`config.mk`:
```
export PLATFORM = ihp-sg13g2
export DESIGN_NAME = ex_mem_reg
export DESIGN_NICKNAME = d
export VERILOG_FILES = /design/src/rtl/ex_mem_reg.sv
export SDC_FILE = /design/constraint.sdc
export NUM_CORES = 1
export LEC_CHECK = 0
export ABC_AREA = 1
export BUFFER_PORTS_ARGS = -buffer_cell sg13g2_buf_2
export CAP_MARGIN = 40
export CORE_UTILIZATION = 46
export CTS_CLUSTER_DIAMETER = 100
export DETAILED_ROUTE_END_ITERATION = 8
export MAX_ROUTING_LAYER = Metal4
export PLACE_DENSITY = 0.82
export REMOVE_ABC_BUFFERS = 1
export SLEW_MARGIN = 15
export SYNTH_ARGS = -nofsm -noshare
export SYNTH_HDL_FRONTEND = slang
export SYNTH_SLANG_ARGS = --single-unit
```
`constraint.sdc`:
```
create_clock -name clk -period 0.8 [get_ports clk]
set_clock_uncertainty 0.1 [all_clocks]
set_input_delay 0.12 -clock clk [delete_from_list [all_inputs] [get_ports clk]]
set_output_delay 0.12 -clock clk [all_outputs]
set_load 0.01 [all_outputs]
```
`src/rtl/ex_mem_reg.sv`:
```
// EX/MEM pipeline register with stall, flush (bubble) and halt capture.
// Optional bubble counter output enabled by defining EX_MEM_BUBBLE_CNT_EN.
module ex_mem_reg (
  input  logic        clk,
  input  logic        rst,
  input  logic        stall,
  input  logic        flush,
  input  logic [15:0] EX_ALUOut,
  input  logic [15:0] EX_StoreData,
  input  logic [3:0]  EX_RegRd,
  input  logic [3:0]  EX_RegRt,
  input  logic        EX_RegWrite,
  input  logic        EX_MemWrite,
  input  logic        EX_MemRead,
  input  logic        EX_MemToReg,
  input  logic        EX_Halt,
  output logic [15:0] MEM_ALUOut,
  output logic [15:0] MEM_StoreData,
  output logic [3:0]  MEM_RegRd,
  output logic [3:0]  MEM_RegRt,
  output logic        MEM_RegWrite,
  output logic        MEM_MemWrite,
  output logic        MEM_MemRead,
  output logic        MEM_MemToReg,
  output logic        MEM_Halt,
  output logic        MEM_Valid,
  output logic        halted
`ifdef EX_MEM_BUBBLE_CNT_EN
  ,
  output logic [15:0] bubble_cnt
`endif
);

  typedef enum logic {RUN, HALTED} state_t;

  state_t state_q;
  state_t state_d;
  logic   load_en;
  logic   bubble_en;

  // Decide this cycle's action: flush beats stall, and a halt is only taken on a real load.
  always_comb begin
    state_d   = state_q;
    load_en   = 1'b0;
    bubble_en = 1'b0;
    if (state_q == RUN) begin
      if (flush) begin
        bubble_en = 1'b1;
      end else if (!stall) begin
        load_en = 1'b1;
        if (EX_Halt) begin
          state_d = HALTED;
        end
      end
    end
  end

  // State register; reset always returns to RUN, even out of HALTED.
  always_ff @(posedge clk) begin
    if (rst) begin
      state_q <= RUN;
    end else begin
      state_q <= state_d;
    end
  end

  // Stage contents: cleared on reset or bubble, captured on load, held otherwise.
  always_ff @(posedge clk) begin
    if (rst || bubble_en) begin
      MEM_ALUOut    <= 16'h0000;
      MEM_StoreData <= 16'h0000;
      MEM_RegRd     <= 4'h0;
      MEM_RegRt     <= 4'h0;
      MEM_RegWrite  <= 1'b0;
      MEM_MemWrite  <= 1'b0;
      MEM_MemRead   <= 1'b0;
      MEM_MemToReg  <= 1'b0;
      MEM_Halt      <= 1'b0;
      MEM_Valid     <= 1'b0;
    end else if (load_en) begin
      MEM_ALUOut    <= EX_ALUOut;
      MEM_StoreData <= EX_StoreData;
      MEM_RegRd     <= EX_RegRd;
      MEM_RegRt     <= EX_RegRt;
      MEM_RegWrite  <= EX_RegWrite && (EX_RegRd != 4'h0);
      MEM_MemWrite  <= EX_MemWrite;
      MEM_MemRead   <= EX_MemRead;
      MEM_MemToReg  <= EX_MemToReg;
      MEM_Halt      <= EX_Halt;
      MEM_Valid     <= 1'b1;
    end
  end

  assign halted = (state_q == HALTED);

`ifdef EX_MEM_BUBBLE_CNT_EN
  // Count flushed cycles while running, saturating rather than wrapping.
  always_ff @(posedge clk) begin
    if (rst) begin
      bubble_cnt <= 16'h0000;
    end else if (bubble_en && (bubble_cnt != 16'hFFFF)) begin
      bubble_cnt <= bubble_cnt + 16'h0001;
    end
  end
`endif

endmodule

```
## After elaboration in Yosys (flattened, before gate mapping)

Cells that the tools add are included.

| word-level totals | value |
|---|---|
| memories | 0 |
| input port bits | 49 |
| output and inout port bits | 47 |
| logic and storage cells | 23 |
| latch bits | 0 |
| ROM bits | 0 |
| flip-flop bits (word level) | 47 |
| bits in writable memories | 0 |

| operators by class | value |
|---|---|
| shifts and indexed selects | 0 |
| multiply operators | 0 |
| equal/unequal tests | 0 |
| multiplexer cells | 9 |
| bitwise logic cells | 0 |
| divide/modulo/power cells | 0 |
| add/sub/neg operators | 0 |
| reduce and logical (&&, ||, !) cells | 3 |
| $lt $le $gt $ge | 0 |

Operators with widths:

| cell | number |
|---|---|
| $mux 1 | 9 |
| $reduce_bool 4->1 | 1 |
| $logic_and 1x1->1 | 1 |
| $logic_or 1x1->1 | 1 |

## Depth between registers and ports, before layout

Gate-level depths: netlist of run 1.

| depth | value |
|---|---|
| depth in word-level cells | 4 |
| mapped depth | 6 |
| depth with buffers taken out | 5 |

## Worst setup path before layout of run 1

OpenSTA, ideal clock, no wires.

| timing path | value |
|---|---|
| kind | register to register |
| start point | register state_q, in the netlist halted |
| end point | register MEM_ALUOut[9] |
| path buffers | 2 |
| setup time | 0.122 ns |
| clock period less this slack | 0.833 ns |
| data arrival time | 0.611 ns |
| setup slack | -0.033 ns |
| stages on the path, launching flop included | 6 |
| required time | 0.578 ns |
| path through | dfrbpq_1 -> nor3_2 -> buf_8 -> buf_16 -> nand2_2 -> a21oi_2 |

| on the way | value |
|---|---|
| word-level cells in the longest chain between the ends | 2 |
| elaborated cells on any way between the ends | 3 |
| classes of those cells | 2 x mux; 1 x reduce/logical |

RTL lines:

| item | line | text |
|---|---|---|
| from (decl) | 36 | `state_t state_q;` |
| from (signal assigned) | 63 | `state_q <= state_d;` |
| $mux 1 | 46 | `if (state_q == RUN) begin` |
| $logic_or 1x1->1 | 69 | `if (rst \|\| bubble_en) begin` |
| to (signal assigned) | 81 | `MEM_ALUOut <= EX_ALUOut;` |
| to (decl) | 17 | `output logic [15:0] MEM_ALUOut,` |

Parallel ways exist; a longest one is shown, timed or not.
A chain may end at the register's enable or synchronous reset.

## Worst setup path after layout of run 1

| timing path | value |
|---|---|
| start point | register state_q, in the netlist halted |
| end point | register MEM_ALUOut[6] |

Same word-level chain as after synthesis.

==> results by group, run 1 <==
Logic synthesis
  • Area contributors post-synth: dfrbpq_1, nand2_2, a21oi_2, buf_16, nand2_1
  • Area share of the largest cell type after synthesis: 0.5307
  • Yosys cell types: 16
  • Yosys warning count: 1
  • Synth Area per Inst: 20.56 µm²
  • Seq/Total Area, Yosys: 0.5307
  • Synthesized netlist cell count: 211
  • Post-Syn Area: 0.004338 mm²
  • Register bit total from synthesis: 47
  • Cell accounting for the most synthesized area: dfrbpq_1

Final layout
  • ANT cells: 0
  • Most common cell after layout, fill and taps aside: buf_2
  • Ratio of cells with drive above 1 in the final layout: 0.6133
  • Most frequent cells in the layout: buf_2, nand2_2, tiehi
  • Number of nets in the layout: 487
  • Area growth syn-to-layout: 58.51%

Critical path
  • Worst path required time: 0.81 ns
  • Crit path buf inv count: 2
  • Levels on crit path: 5
  • Cell seen most often among critical-path stages: buf_8
  • Kind of critical path: reg2reg
  • Crit end category: flip-flop
  • FF-to-FF path depth: 5
  • Maximum net fanout on the critical path: 7
  • CP cell instances: nor3_2, buf_8, buf_8, nand2_1, a21oi_1
  • Slowest-stage cell, CP: dfrbpq_2
  • Worst Setup EP: MEM_ALUOut[6]
  • Max incr delay on CP: 0.20 ns
  • Worst reg2reg endpoint: MEM_ALUOut[6]
  • Crit path launch: halted
  • R2r setup slk: -0.14 ns
  • WP data arrival: 0.94 ns
  • CP Launch Type: flip-flop
  • Largest delay share family, worst path: buffers and inverters
  • Worst r2r src: halted

STA
  • Min Hold Slack: 0.07127 ns
  • Endpoints failing setup: 46
  • Fin crit period: 0.9380 ns
  • Period utilization: 1.173
  • Slew margin rel.: 0.9220
  • Worst-Margin Slew: 0.1956 ns
  • Setup WS post-layout: -0.1380 ns
  • Hold Fails Final Rpt: 0
  • Max-fanout violation count: 0
  • F_max: 1066 MHz
  • Slew Viols, Final: 0
  • RSZ-0062 raised after global routing: true

Clock tree
  • Max Root-Sink Buffers: 2
  • Clock tree sinks: 47
  • CTS tree: built
  • H-tree depth: 3
  • CTS clk-pin slew, worst paths: 0.05 ns
  • Clk root buf: buf_4
  • CTS buffer count: 9
  • Clk Latency, worst-skew pair: 0.23 ns

Detailed routing
  • DRC Markers: 0
  • DR WL/cell: 21.67 µm
  • Pre-Repair DR Iteration Count: 4
  • Avg Vias per Cell: 4.579
  • Routed Antenna Nets: 0
  • DRT Metal2 WL: 5.554 mm
  • Routed vias: 2001
  • Metal4 routed WL: 91 µm
  • Routed wire length: 9.471 mm
  • Drt first-iter violations: 78
  • Metal3 WL: 3.825 mm

GRT
  • GRT overflow: 0
  • Vias in the first global route: 2169
  • First-pass GRT wire length: 14.41 mm
  • Largest net degree at the start of global routing: 9
  • Initial antenna violation count: 0
  • GRT Overall Usage: 0.1052

Pwr
  • Pwr dens: 717.0 mW/mm²
  • Worst VDD drop: 6649 µV
  • Total power: 0.004931 W
  • Leak: 204.6 nW

Die
  • CORE AREA: 0.009117 mm²
  • Die Height: 132.1 µm
  • Num tapcells: 0
  • Die W: 132.1 µm
  • Die area: 0.01745 mm²
  • Num ports: 96
  • Cell Rows: 25
  • Initial Util: 0.4758

Placed design
  • Final Wtd Congestion: 0.6402
  • Port bufs: 95
  • DP Wirelength: 7.066 mm
  • Worst slack, placed: -0.1606 ns

Flow run
  • Max_cap viols: 0

Run status
  • Failing checks: setup timing
  • Status: complete, but fails checks

Hold path
  • Hold path cells: 5
  • Worst Hold Class: in2reg
-- power by group --
group / switching, W / total [W] / internal, W
registers: 0.0000257 / 0.00328 / 0.00326
logic: 0.000303 / 0.000725 / 0.000422
clock network: 0.000507 / 0.000924 / 0.000417
-- what timing repair did --
action,CTS,global route
gates cloned,0,0
setup endpoints to repair,46,56
setup buffers,3,0
hold buffers,46,0
hold endpoints to repair,46,0
pin swaps,2,1
gates resized for setup,11,18
-- cells in the mapped netlist, drive strengths merged --
cell / instances
nor3: 1
dfrbpq: 47
nand2: 92
a21oi: 48
buf: 14
tiehi: 1
inv: 3
nor2: 4
nand2b: 1
-- kinds of logic (layout without fill, tap and decap cells) --
family	Yosys count	after routing	share of synthesized area
compound gates	48	48	0.1518
buf+inv	17	197	0.08908
flops	47	47	0.5307
other cells	1	47	0.001673
simple gates	98	98	0.2267
-- worst reg2reg max path, stage delays in order (launching register included) --
cell and delay (ns):
dfrbpq_2 0.20, nor3_2 0.17, buf_8 0.14, buf_8 0.09
nand2_1 0.05, a21oi_1 0.06
-- worst min path at each step --
stage / startpoint / to / slack, ns
after detailed placement: rst / halted / 0.16
after CTS: stall / halted / 0.06
final: stall / halted / 0.07
after global placement: rst / halted / 0.15
after global routing: stall / halted / 0.06
after floorplan: rst / halted / 0.07
-- layout make-up --
type / instances / area [µm²]
timing repair buffer: 184 / 2388
sequential: 47 / 2322
fill: 384 / 2241
multi-input combinational: 146 / 1669
tie: 47 / 341.1
clock buffer: 9 / 130.6
inverter: 3 / 19.96
clock inverter: 1 / 5.443
-- sequential cells by signal, indices dropped and copies added (netlist names), 4 cells and up --
signal         flops
MEM_ALUOut        16
MEM_RegRd          4
MEM_RegRt          4
MEM_StoreData     16
-- layer usage --
layer | vias to the layer above | global-route usage | part of all wire
Metal4 | 0 | 0 | 0.0096
Metal5 | - | - | 0
Metal3 | 20 | 0.1057 | 0.40
Metal1 | 1120 | - | -
Metal2 | 861 | 0.2098 | 0.59
-- metrics by stage --
stage                     cell area, µm²  setup TNS (ns)  std cells  utilization
after floorplan                     4306          -45.95        243            -
after global placement              5781          -5.066        378       0.6340
after detailed placement            5781          -5.957        378       0.6340
after CTS                           6817          -5.905        437       0.7477
after global routing                6877          -7.535        437       0.7542
final                               6877          -5.298        437       0.7542
Note: power is estimated with default switching activity, not from simulation.
==> inputs of run 2 (changes only) <==
--- a/config.mk
+++ b/config.mk
@@ -12,7 +12,7 @@
 export CTS_CLUSTER_DIAMETER = 100
 export DETAILED_ROUTE_END_ITERATION = 8
 export MAX_ROUTING_LAYER = Metal4
-export PLACE_DENSITY = 0.82
+export PLACE_DENSITY = 0.78
 export REMOVE_ABC_BUFFERS = 1
 export SLEW_MARGIN = 15
 export SYNTH_ARGS = -nofsm -noshare
==> results by group, run 2 (synthesis results as in run 1) <==
STA
  • Max-fanout violation count: 0 (unchanged)
  • Setup TNS: -4.497 ns (was -5.298 ns)
  • Hold Fails Final Rpt: 0 (unchanged)
  • Slew margin rel.: 0.9375 (was 0.9220)
  • Worst-Margin Slew: 0.1568 ns (was 0.1956 ns)
  • Period utilization: 1.150 (was 1.173)
  • Setup WS post-layout: -0.1198 ns (was -0.1380 ns)
  • Fin crit period: 0.9198 ns (was 0.9380 ns)
  • F_max: 1087 MHz (was 1066 MHz)
  • Endpoints failing setup: 46 (unchanged)
  • RSZ-0062 raised after global routing: true (unchanged)
  • Slew Viols, Final: 0 (unchanged)

Hold path
  • Hold path cells: 5 (unchanged)
  • Worst Hold Class: in2reg (unchanged)

Detailed routing
  • Routed vias: 2009 (was 2001)
  • Metal3 WL: 3.765 mm (was 3.825 mm)
  • DRT Metal2 WL: 5.789 mm (was 5.554 mm)
  • Routed wire length: 9.679 mm (was 9.471 mm)
  • Metal4 routed WL: 124 µm (was 91 µm)
  • Routed Antenna Nets: 0 (unchanged)
  • DRC Markers: 0 (unchanged)
  • Avg Vias per Cell: 4.608 (was 4.579)
  • Pre-Repair DR Iteration Count: 4 (unchanged)
  • DR WL/cell: 22.20 µm (was 21.67 µm)
  • Drt first-iter violations: 108 (was 78)

Pwr
  • Total power: 0.004937 W (was 0.004931 W)
  • Psw: 0.0008416 W (was 0.0008356 W)
  • Pwr dens: 716.7 mW/mm² (was 717.0 mW/mm²)
  • Leak: 205.6 nW (was 204.6 nW)
  • Comb power frac: 0.149 (was 0.147)
  • Internal Power: 0.004095 W (about the same)
  • Clock power frac: 0.187 (about the same)
  • Sequential power share: 0.664 (was 0.666)
  • Sw frac: 0.1705 (was 0.1695)
  • Worst VDD drop: 7193 µV (was 6649 µV)

Clock tree
  • CTS clk-pin slew, worst paths: 0.05 ns (about the same)
  • Clock tree sinks: 47 (unchanged)
  • Clk Latency, worst-skew pair: 0.22 ns (was 0.23 ns)
  • CTS tree: built (unchanged)
  • H-tree depth: 3 (unchanged)
  • CTS buffer count: 9 (unchanged)
  • Clk root buf: buf_4 (unchanged)
  • Max Root-Sink Buffers: 2 (unchanged)

Run status
  • Failing checks: setup timing (unchanged)
  • Status: complete, but fails checks (unchanged)

Die
  • CORE AREA: 0.009117 mm² (unchanged)
  • Num tapcells: 0 (unchanged)
  • Num ports: 96 (unchanged)
  • Die Height: 132.1 µm (unchanged)
  • Die W: 132.1 µm (unchanged)
  • Initial Util: 0.4758 (unchanged)
  • Die area: 0.01745 mm² (unchanged)
  • Cell Rows: 25 (unchanged)

GRT
  • Largest net degree at the start of global routing: 9 (unchanged)
  • First-pass GRT wire length: 15.04 mm (was 14.41 mm)
  • GRT overflow: 0 (unchanged)
  • GRT Overall Usage: 0.1082 (was 0.1052)
  • Initial antenna violation count: 0 (unchanged)
  • Vias in the first global route: 2298 (was 2169)

Critical path
  • Kind of critical path: reg2reg (unchanged)
  • Slowest-stage cell, CP: dfrbpq_2 (unchanged)
  • Levels on crit path: 5 (unchanged)
  • Crit end category: flip-flop (unchanged)
  • Maximum net fanout on the critical path: 7 (unchanged)
  • WP data arrival: 0.92 ns (was 0.94 ns)
  • CP cell instances: nor3_2, buf_8, buf_16, nand2_2, a21oi_2 (was nor3_2, buf_8, buf_8, nand2_1, a21oi_1)
  • Worst path required time: 0.80 ns (was 0.81 ns)
  • Crit path buf inv count: 2 (unchanged)
  • CP Launch Type: flip-flop (unchanged)
  • Max incr delay on CP: 0.20 ns (about the same)
  • Largest delay share family, worst path: buffers and inverters (unchanged)
  • FF-to-FF path depth: 5 (unchanged)

Placed design
  • DP Wirelength: 6.921 mm (was 7.066 mm)
  • Port bufs: 95 (unchanged)
  • Final Wtd Congestion: 0.6402 (unchanged)
  • Number of cells after detailed placement: 374 (was 378)

Final layout
  • Number of nets in the layout: 486 (was 487)
  • Most frequent cells in the layout: buf_2, nand2_2, tiehi (unchanged)
  • Area growth syn-to-layout: 58.80% (was 58.51%)
  • ANT cells: 0 (unchanged)
  • Cell Count, Final, Fillers Out: 436 (was 437)
  • Top flop regs: MEM_ALUOut: 16 flops, MEM_StoreData: 16 flops (unchanged)
  • Ratio of cells with drive above 1 in the final layout: 0.6147 (was 0.6133)
  • Most common cell after layout, fill and taps aside: buf_2 (unchanged)

Flow run
  • Max_cap viols: 0 (unchanged)
run 2: cell type report:
type,instances,area (µm²)
fillers,382,2228
clock inverters,1,5.443
flip-flops and latches,47,2315
inverters,3,19.96
repair buffers,183,2391
tie cells,47,341.1
multi-input cells,146,1686
clock buffers,9,130.6
run 2: repair_timing:
action | in CTS | in global routing
setup buffers | 5 | 2
endpoints found under the hold margin | 46 | 0
hold buffers | 46 | 0
resized for setup | 17 | 15
pin swaps | 3 | 5
setup endpoints to repair | 46 | 54
run 2: stage by stage:
stage / hold slack [ns] / utilization / cell area (µm²) / setup slack [ns]
after CTS: 0.04064 / 0.7461 / 6802 / -0.09939
final: 0.08444 / 0.7556 / 6889 / -0.1198
after floorplan: 0.07272 / - / 4306 / -1.042
after global routing: 0.07101 / 0.7556 / 6889 / -0.1590
after global placement: 0.1558 / 0.6247 / 5695 / -0.09168
after detailed placement: 0.1594 / 0.6247 / 5695 / -0.1264
run 2: power groups by stage:
stage / registers (W) / logic, W / clock network, W
floorplan: 0.00333 / 0.000202 / 0
global placement: 0.00332 / 0.000500 / 0
detailed placement: 0.00332 / 0.000506 / 0
CTS: 0.00327 / 0.000702 / 0.000955
global route: 0.00328 / 0.000786 / 0.00104
finish: 0.00328 / 0.000735 / 0.000923
run 2: final timing paths:
check	endpoint	startpoint	slack [ns]
worst max register to register	MEM_ALUOut[2]	halted	-0.12
worst min register to register	MEM_Valid	MEM_Valid	0.20
worst max-delay path	MEM_ALUOut[2]	halted	-0.12
worst min-delay path	MEM_RegWrite	rst	0.08
run 2: tightest hold or removal path: cells and delay by family:
| kind | cells | cell delay (ns) |
|---|---|---|
| AOI/OAI and AO/OA | 1 | 0.04 |
| buffers and inverters | 2 | 0.14 |
| and+or+nand+nor | 2 | 0.07 |
run 2: per-layer routing:
| layer | vias to the layer above | GRT usage | part of all wire |
|---|---|---|---|
| Metal1 | 1122 | - | - |
| Metal2 | 865 | 0.2128 | 0.60 |
| Metal3 | 22 | 0.1100 | 0.39 |
| Metal4 | 0 | 0.001350 | 0.013 |
| Metal5 | - | - | 0 |
